[src/rtl/pipeline_ctrl.sv]
// Hazard and sequencing controller for a 5-stage MIPS32 pipeline: stall/flush,
// EX operand forwarding, mul/div sequencing and a saturating stall counter.
module pipeline_ctrl #(
  parameter int unsigned MUL_CYCLES = 4,
  parameter int unsigned DIV_CYCLES = 32,
  parameter int unsigned CNT_W      = 6,
  parameter int unsigned STAT_W     = 16
) (
  input  logic              clk,
  input  logic              rst,
  input  logic [4:0]        id_rs,
  input  logic [4:0]        id_rt,
  input  logic              id_use_rs,
  input  logic              id_use_rt,
  input  logic              id_md_start,
  input  logic              id_md_op,
  input  logic              id_md_read,
  input  logic [4:0]        ex_rs,
  input  logic [4:0]        ex_rt,
  input  logic [4:0]        ex_rd,
  input  logic              ex_memrd,
  input  logic              ex_br_taken,
  input  logic [4:0]        mem_rd,
  input  logic              mem_gprwr,
  input  logic [4:0]        wb_rd,
  input  logic              wb_gprwr,
  output logic              pc_en,
  output logic              ifid_en,
  output logic              ifid_flush,
  output logic              idex_flush,
  output logic [1:0]        fwd_a,
  output logic [1:0]        fwd_b,
  output logic              md_go,
  output logic              md_op_o,
  output logic              md_busy,
  output logic              md_done,
  output logic [STAT_W-1:0] stall_cnt
);

  typedef enum logic [0:0] {StIdle, StBusy} md_state_e;

  localparam logic [CNT_W-1:0] MulLoad = CNT_W'(MUL_CYCLES - 1);
  localparam logic [CNT_W-1:0] DivLoad = CNT_W'(DIV_CYCLES - 1);

  md_state_e          state_q, state_d;
  logic [CNT_W-1:0]   cnt_q, cnt_d;
  logic               md_op_q, md_op_d;
  logic [STAT_W-1:0]  stall_cnt_q, stall_cnt_d;

  logic lu, mh, stall, accept;

  // Select for one EX operand; EX/MEM wins over MEM/WB, r0 is never forwarded.
  function automatic logic [1:0] fwd_sel(input logic [4:0] r,
                                         input logic [4:0] m_rd, input logic m_wr,
                                         input logic [4:0] w_rd, input logic w_wr);
    if (m_wr && (m_rd != 5'd0) && (m_rd == r)) begin
      return 2'b10;
    end else if (w_wr && (w_rd != 5'd0) && (w_rd == r)) begin
      return 2'b01;
    end
    return 2'b00;
  endfunction

  always_comb begin
    lu = ex_memrd && (ex_rd != 5'd0) &&
         ((id_use_rs && (id_rs == ex_rd)) || (id_use_rt && (id_rt == ex_rd)));
    mh = md_busy && (id_md_start || id_md_read);
    stall = (lu || mh) && !ex_br_taken;
    accept = id_md_start && !stall && !ex_br_taken && (state_q == StIdle) && !rst;
  end

  always_comb begin
    pc_en      = 1'b1;
    ifid_en    = 1'b1;
    ifid_flush = 1'b0;
    idex_flush = 1'b0;
    if (rst) begin
      pc_en      = 1'b0;
      ifid_en    = 1'b0;
      ifid_flush = 1'b1;
      idex_flush = 1'b1;
    end else if (ex_br_taken) begin
      ifid_flush = 1'b1;
      idex_flush = 1'b1;
    end else if (stall) begin
      pc_en      = 1'b0;
      ifid_en    = 1'b0;
      idex_flush = 1'b1;
    end
  end

  always_comb begin
    fwd_a = 2'b00;
    fwd_b = 2'b00;
    if (!rst) begin
      fwd_a = fwd_sel(ex_rs, mem_rd, mem_gprwr, wb_rd, wb_gprwr);
      fwd_b = fwd_sel(ex_rt, mem_rd, mem_gprwr, wb_rd, wb_gprwr);
    end
  end

  // Mul/div sequencer: cnt counts down to zero; the zero cycle is the done cycle.
  always_comb begin
    state_d = state_q;
    cnt_d   = cnt_q;
    md_op_d = md_op_q;
    md_go   = 1'b0;
    md_done = 1'b0;
    unique case (state_q)
      StIdle: begin
        if (accept) begin
          md_go   = 1'b1;
          md_op_d = id_md_op;
          cnt_d   = id_md_op ? DivLoad : MulLoad;
          state_d = StBusy;
        end
      end
      StBusy: begin
        if (cnt_q != '0) begin
          cnt_d = cnt_q - 1'b1;
        end else begin
          md_done = !rst;
          state_d = StIdle;
        end
      end
      default: state_d = StIdle;
    endcase
  end

  always_comb begin
    stall_cnt_d = stall_cnt_q;
    if (stall && (stall_cnt_q != '1)) begin
      stall_cnt_d = stall_cnt_q + STAT_W'(1);
    end
  end

  always_ff @(posedge clk) begin
    if (rst) begin
      state_q     <= StIdle;
      cnt_q       <= '0;
      md_op_q     <= 1'b0;
      stall_cnt_q <= '0;
    end else begin
      state_q     <= state_d;
      cnt_q       <= cnt_d;
      md_op_q     <= md_op_d;
      stall_cnt_q <= stall_cnt_d;
    end
  end

  assign md_busy   = (state_q == StBusy);
  assign md_op_o   = md_op_q;
  assign stall_cnt = stall_cnt_q;

endmodule

[config.mk]
export PLATFORM = asap7
export DESIGN_NAME = pipeline_ctrl
export DESIGN_NICKNAME = d
export VERILOG_FILES = /design/src/rtl/pipeline_ctrl.sv
export SDC_FILE = /design/constraint.sdc
export NUM_CORES = 1
export LEC_CHECK = 0
export CAP_MARGIN = 15
export CELL_PAD_IN_SITES_DETAIL_PLACEMENT = 1
export CELL_PAD_IN_SITES_GLOBAL_PLACEMENT = 2
export CORE_MARGIN = 1
export CORE_UTILIZATION = 41
export CORNER = TC
export DETAILED_ROUTE_END_ITERATION = 8
export DONT_BUFFER_PORTS = 1
export PLACE_DENSITY_LB_ADDON = 0.1
export SLEW_MARGIN = 20
export SYNTH_ARGS = -nofsm -noshare
export SYNTH_HDL_FRONTEND = slang
export SYNTH_SLANG_ARGS = --single-unit
[constraint.sdc]
# times in ps, capacitances in fF
create_clock -name clk -period 485 [get_ports clk]
set_input_delay 48.5 -clock clk [delete_from_list [all_inputs] [get_ports clk]]
set_output_delay 48.5 -clock clk [all_outputs]
set_load 0.5 [all_outputs]
## Word level (Yosys, flattened, before mapping)

Index checks and enable logic that the tools add are counted.

| cells by class | value |
|---|---|
| add/sub/neg operators | 2 |
| eq/ne operators | 9 |
| multiplexer cells | 32 |
| bitwise gates (word level) | 1 |
| reductions and logical operators | 29 |

Operators by type and width:

| cell | number |
|---|---|
| 5-bit == test | 6 |
| 1-bit two-way mux | 19 |
| 1-bit logical AND | 17 |
| 16-bit by 1-bit adder with 16-bit output (second input constant) | 1 |
| 2-bit two-way mux | 8 |
| 16-bit != test (second input constant) | 1 |
| 5-bit nonzero test | 3 |
| 6-bit two-way mux | 2 |
| 6-bit case mux with 2 select lines | 1 |
| 6-bit nonzero test | 1 |
| 6-bit by 1-bit subtractor with 6-bit output (second input constant) | 1 |
| 5-bit two-way mux | 1 |
| 2-bit AND reduction | 2 |
| 1-bit zero test | 3 |
| 1-bit logical OR | 3 |
| 2-bit by 1-bit != test with 1-bit output (second input constant) | 1 |
| 2-bit != test (second input constant) | 1 |
| 1-bit case mux with 2 select lines | 1 |
| 1-bit inverter | 1 |

| storage, ports and cells | value |
|---|---|
| register bits | 24 |
| output and inout port bits | 28 |
| word-level logic and storage cells | 77 |

## Depth between registers and ports, before layout

Gate-level depths: netlist (run 1).

| depth | value |
|---|---|
| word-level depth | 13 |
| gate-level depth with buffers | 8 |
| depth with buffers taken out | 6 |

## Worst setup path after synthesis (run 1)

Ideal clock, no wire load.

| timing | value |
|---|---|
| path kind | register to register |
| start | reg stall_cnt_q[0] (netlist: stall_cnt[0]) |
| end | reg stall_cnt_q[13] (netlist: stall_cnt[13]) |
| setup time | 20.3 ps |
| data arrival time | 267.3 ps |
| setup slack | 197.4 ps |
| stages on the path, launching flop included | 8 |
| cell sequence | DFFHQNx1 > OR4x2 > NOR2x2 > AO32x2 > NOR3x1 > BUFx4f > NAND2x1 > AND3x1 |

| on the way | value |
|---|---|
| word-level cells in the longest chain between the ends | 2 |
| elaborated cells between the ends (all ways) | 3 |
| classes of those cells | add/sub: 1; eq/ne: 1; reduce/logical: 1 |

RTL lines:

| item | RTL line | text |
|---|---|---|
| start: declaration | 48 | `logic [STAT_W-1:0] stall_cnt_q, stall_cnt_d;` |
| start signal: assignment | 146 | `stall_cnt_q <= stall_cnt_d;` |
| parallel branches: the longest is 2 deep, another holds 16-bit by 1-bit adder with 16-bit output | n/a |  |

Several ways; the timed one is not identified.
A chain may end at the register's enable or synchronous reset.

## Worst setup path in the final report (run 1)

| timing | value |
|---|---|
| start | reg stall_cnt_q[0] (netlist: stall_cnt[0]) |
| end | reg stall_cnt_q[9] (netlist: stall_cnt[9]) |

Same word-level chain as after synthesis.

==> results.json, run 1 <==
{
  "netlist_top_cells_count": "DFFHQNx1, INVx1, XNOR2x2",
  "dr.pass1.iters": 2,
  "grt_util_all_layers_pct": 7.09,
  "cts_setup_buffers": 0,
  "nNetsFinal": 255,
  "clk_latency_ps": 52,
  "vias_per_cell": 6.88,
  "dieHeight_um": 10.0,
  "fin_crit_ps": 357,
  "endpoint_kind": "flip-flop",
  "cts-htree-levels": 1,
  "gp_congestion": 0.580,
  "dp_hpwl_um": 472,
  "setup_viol": 0,
  "wl_um": 592,
  "swShare_pct": 27.8,
  "p_sw_mw": 0.0329,
  "portBuffers": 0,
  "ant_nets": 0,
  "numCtsBuffers": 3,
  "synth_area_sq_um": 26.4,
  "synth_ff_type": "DFFHQNx1",
  "route.detailed.drc": 0,
  "vias": 1829,
  "wire_per_inst_um": 2.23,
  "yosysTopAreaCell": "DFFHQNx1",
  "cp_top_family": "simple AND/OR/NAND/NOR gates",
  "maxSlewViolCount": 0,
  "io_pins": 74,
  "synthCells": 210,
  "yosys.cell_types.count": 36,
  "layout-drive-gt1-share_pct": 34.6,
  "yosysWarnings": 1,
  "core_area_sq_um": 62.6,
  "start_kind": "flip-flop",
  "worst_hold_path_type": "input pin to flip-flop",
  "grt_max_degree": 22,
  "ir_drop_mv": 1.16,
  "crit_buf_inv": 0,
  "syn-mean-instance-area_sq_um": 0.126,
  "slowest_stage": "NOR3x1",
  "yosysSeqAreaShare_pct": 26.5,
  "ys_async_sr_fraction_pct": 0,
  "diodes": 0,
  "worstPathCellList": "OR4x2, NOR2x2, AO32x2, NOR3x1, NAND2x2, OA211x2",
  "internal_power_mw": 0.0854,
  "rsz0062_at_grt": "no",
  "max_cap_violations": 0,
  "ys_ff_latch": 24,
  "cts_max_path_buffers": 2,
  "cts-root-buf": "BUFx2",
  "synthTopCellsByArea": "DFFHQNx1, XNOR2x2, XOR2x2",
  "required_ps": 529,
  "die_w_um": 10.0,
  "area_growth_pct": 5.36,
  "rows": 29,
  "initialDrtViolationCount": 34,
  "grt_pass1_wl_um": 901,
  "fin_setup_tns_ps": 0,
  "utilization_pct": 44.4,
  "critPathArrivalTime_ps": 402,
  "cts_tree": "built",
  "hold_viol": 0,
  "worst-path-max-fanout": 20,
  "p_seq_share_pct": 53.0,
  "worst_pin_slew_ps": 184,
  "power_density_mw_per_mm2": 4250,
  "globalRoute.totalOverflow": 0,
  "critPathMaxStageDelay_ps": 74,
  "critPathKind": "flip-flop to flip-flop",
  "finClkSkew_ps": 5.86,
  "max_slew_margin_pct": 42.6,
  "cts_sinks": 24,
  "yosysTopAreaCellShare_pct": 26.5,
  "first_global_vias": 1911,
  "final.period_utilization_pct": 73.7,
  "clk_pin_slew_ps": 47,
  "p_clk_share_pct": 22.9,
  "status": "completed",
  "dieArea_sq_um": 100,
  "syn_nets": 256,
  "pwr-share-comb_pct": 24.1,
  "fmaxAchievable_mhz": 2800,
  "start_util_pct": 42.1,
  "p_leak_nw": 21.8
}
==> metrics by stage <==
step                hold slack, ps  power, mW  setup WS [ps]  std cells  area (sq um)
floorplan                     59.6     0.0925            197        210          26.4
global placement              47.0     0.0926            134        260          27.4
detailed placement            46.6     0.0931            128        260          27.4
CTS                          0.359      0.119            127        265          27.7
global route                  1.34      0.122            117        266          27.8
finish                        2.04      0.118            128        266          27.8
==> cell type report <==
| cell class | instances | area [sq um] |
|---|---|---|
| fillers | 408 | 34.8 |
| multi-input cells | 153 | 17.6 |
| flip-flops and latches | 24 | 7.00 |
| well taps | 58 | 1.69 |
| inverters | 25 | 1.11 |
| clock buffers | 3 | 0.219 |
| repair buffers | 2 | 0.146 |
| clock inverters | 1 | 0.0729 |
==> path summary, 6_finish.rpt <==
kind	start	endpoint	slack, ps	cells after the start
max	stall_cnt[0]	stall_cnt[9]	128	6
min	rst	cnt_q[3]	2	2
max reg2reg	stall_cnt[0]	stall_cnt[9]	128	6
min reg2reg	stall_cnt[11]	stall_cnt[11]	63	1
==> power groups by stage <==
| stage | Sequential [mW] | Combinational (mW) | Clock, mW |
|---|---|---|---|
| 2_1_floorplan | 0.0646 | 0.0279 | 0 |
| 3_3_place_gp | 0.0653 | 0.0273 | 0 |
| 5_1_grt | 0.0628 | 0.0299 | 0.0296 |
| 4_1_cts | 0.0626 | 0.0285 | 0.0282 |
| 6_report | 0.0627 | 0.0285 | 0.0271 |
| 3_5_place_dp | 0.0654 | 0.0278 | 0 |
==> flip-flops by register name (all words and copies together) (netlist names) <==
name and cells:
stall_cnt 16, md_busy 1, cnt_q 6, md_op_o 1
==> repair_timing <==
item	in CTS	in global routing
gates resized for setup	0	0
endpoints found under the hold margin	7	1
hold buffers	1	1
==> cell usage in the layout (no fill, tap or decap), drive strengths merged, types with 3 or more instances in the layout <==
cell type	n
NAND2	8
OR2	6
OR3	10
OR4	6
INV	26
BUF	5
OAI21	4
AND3	11
AO32	4
DFFHQN	24
OA211	6
AND2	9
OR5	3
AO21	16
XNOR2	21
AND4	5
AOI21	3
NOR2	14
OA21	6
XOR2	10
==> metal layers <==
layer	up-vias	wire length [um]	global-route usage [%]
M6	0	0	0
M3	123	267	14.3
M5	2	23	1.62
M4	30	91	4.90
M1	721	-	-
M7	-	0	0
M2	953	209	13.8
==> logic make-up (layout without fill, tap and decap cells) <==
family | after synthesis | after routing | synth area share, %
buf+inv | 33 | 31 | 6.91
xor+xnor | 31 | 31 | 18.9
flops | 24 | 24 | 26.5
simple gates | 76 | 76 | 27.6
compound gates | 46 | 46 | 20.1
No activity file was read; power rests on OpenSTA's default activity.
==> run 2: changes to the inputs <==
Settings changed: CORE_UTILIZATION 41 to 34.
Clock period 485 ps to 300 ps, I/O delays scaled along.
==> results.json, run 2 (same netlist as run 1, synthesis figures left out) <==
{
  "status": "completed",
  "worstPathCellList": "OR4x2, OR2x4, OR3x1, NOR3x1, AND4x1, AO21x1",
  "cts_setup_buffers": 0,
  "cts_tree": "built",
  "crit_buf_inv": 0,
  "rsz0062_at_grt": "no",
  "io_pins": 74,
  "endpoint_kind": "flip-flop",
  "grt_util_all_layers_pct": 6.48,
  "hold_buffers": 3,
  "layout-drive-gt1-share_pct": 37.9,
  "worst_pin_slew_ps": 74.7,
  "start_kind": "flip-flop",
  "start_util_pct": 34.9,
  "area_growth_pct": 9.90,
  "power_density_mw_per_mm2": 6460,
  "clk_latency_ps": 50,
  "regToRegSetupSlack_ps": 9,
  "grt_pass1_wl_um": 941,
  "fmaxAchievable_mhz": 3440,
  "critPathMaxStageDelay_ps": 67,
  "required_ps": 338,
  "maxSlewViolCount": 0,
  "first_global_vias": 1995,
  "grt_max_degree": 21,
  "cts_max_path_buffers": 2,
  "final_cell_mix": "INVx1, DFFHQNx1, XNOR2x2, AO21x1, NOR2x1",
  "vias": 1867,
  "ant_nets": 0,
  "fin_crit_ps": 291,
  "dieArea_sq_um": 117,
  "slowest_stage": "DFFHQNx1",
  "gp_congestion": 0.534,
  "r2r_end": "stall_cnt[14]",
  "vias_per_cell": 6.60,
  "nNetsFinal": 267,
  "portBuffers": 0,
  "wl_m2_um": 212,
  "max_slew_margin_pct": 76.7,
  "core_area_sq_um": 75.6,
  "top_layer_used": "M5",
  "ctsResizeCount": 0,
  "setup_viol": 0,
  "critPathKind": "flip-flop to flip-flop",
  "cts-root-buf": "BUFx2",
  "p_seq_share_pct": 53.7,
  "hold_viol": 0,
  "hold_ws_ps": 2.18,
  "clk_pin_slew_ps": 41,
  "cp_top_family": "simple AND/OR/NAND/NOR gates",
  "route.m3.wl_um": 274,
  "internal_power_mw": 0.138,
  "worstHoldStart": "id_md_op",
  "largest_reg_flops": 16,
  "p_clk_share_pct": 20.6,
  "die_w_um": 10.8,
  "rr_startpoint": "stall_cnt[1]",
  "cts_sinks": 24,
  "wire_per_inst_um": 2.12,
  "worst-path-max-fanout": 6,
  "rr_worst_depth": 6,
  "numCtsBuffers": 3,
  "dieHeight_um": 10.8,
  "cts-htree-levels": 1,
  "rows": 32,
  "final.period_utilization_pct": 97.0,
  "swShare_pct": 26.3,
  "p_sw_mw": 0.0493,
  "ir_drop_mv": 1.31,
  "max_cap_violations": 0,
  "dp_hpwl_um": 495,
  "wl_um": 601,
  "n_fill_cell": 465,
  "fin_setup_tns_ps": 0,
  "hold_depth": 2,
  "globalRoute.totalOverflow": 0,
  "worst_hold_path_type": "input pin to flip-flop",
  "critPathArrivalTime_ps": 329,
  "routed-wl-m4_um": 79,
  "diodes": 0,
  "dr.pass1.iters": 2,
  "route.detailed.drc": 0,
  "pwr-share-comb_pct": 25.7,
  "finClkSkew_ps": 5.00,
  "hold_end": "cnt_q[4]",
  "p_leak_nw": 24.2,
  "initialDrtViolationCount": 29
}
[run 2: worst max path at each step]
stage                      start            end  slack [ps]  cells after the start
CTS                 stall_cnt[1]  stall_cnt[14]           8                      6
global placement    stall_cnt[1]  stall_cnt[14]          17                      6
global route        stall_cnt[1]  stall_cnt[13]         0.6                      7
floorplan           stall_cnt[0]  stall_cnt[13]          12                      7
detailed placement  stall_cnt[1]  stall_cnt[14]          13                      6
finish              stall_cnt[1]  stall_cnt[14]           9                      6
[run 2: through the flow]
step	util [%]	instance area [sq um]	cells	worst slack, ps	power (mW)
2_1_floorplan	-	26.4	210	12.4	0.150
4_1_cts	38.3	29.0	283	8.22	0.189
3_3_place_gp	37.8	28.5	277	17.4	0.151
5_1_grt	38.3	29.0	283	0.607	0.193
6_report	38.3	29.0	283	9.11	0.187
3_5_place_dp	37.8	28.5	277	12.6	0.152
[run 2: cell type report]
cell class | instances | area, sq um | area share [%]
clock buffer | 3 | 0.219 | 0.755
inverter | 25 | 1.11 | 3.82
multi-input combinational | 153 | 17.6 | 60.6
sequential | 24 | 7.00 | 24.1
tap | 64 | 1.87 | 6.44
timing repair buffer | 14 | 1.24 | 4.28
[run 2: per-layer routing]
metal | GRT usage, % | vias up
M3 | 13.1 | 111
M7 | 0 | -
M6 | 0 | 0
M1 | - | 744
M5 | 1.89 | 0
M4 | 4.03 | 44
M2 | 12.6 | 968
[run 2: power groups by stage]
stage | clock [mW] | sequential, mW | combinational [mW]
global route | 0.0418 | 0.101 | 0.0506
global placement | 0 | 0.105 | 0.0464
floorplan | 0 | 0.104 | 0.0451
CTS | 0.0401 | 0.100 | 0.0486
detailed placement | 0 | 0.105 | 0.0468
finish | 0.0386 | 0.100 | 0.0481
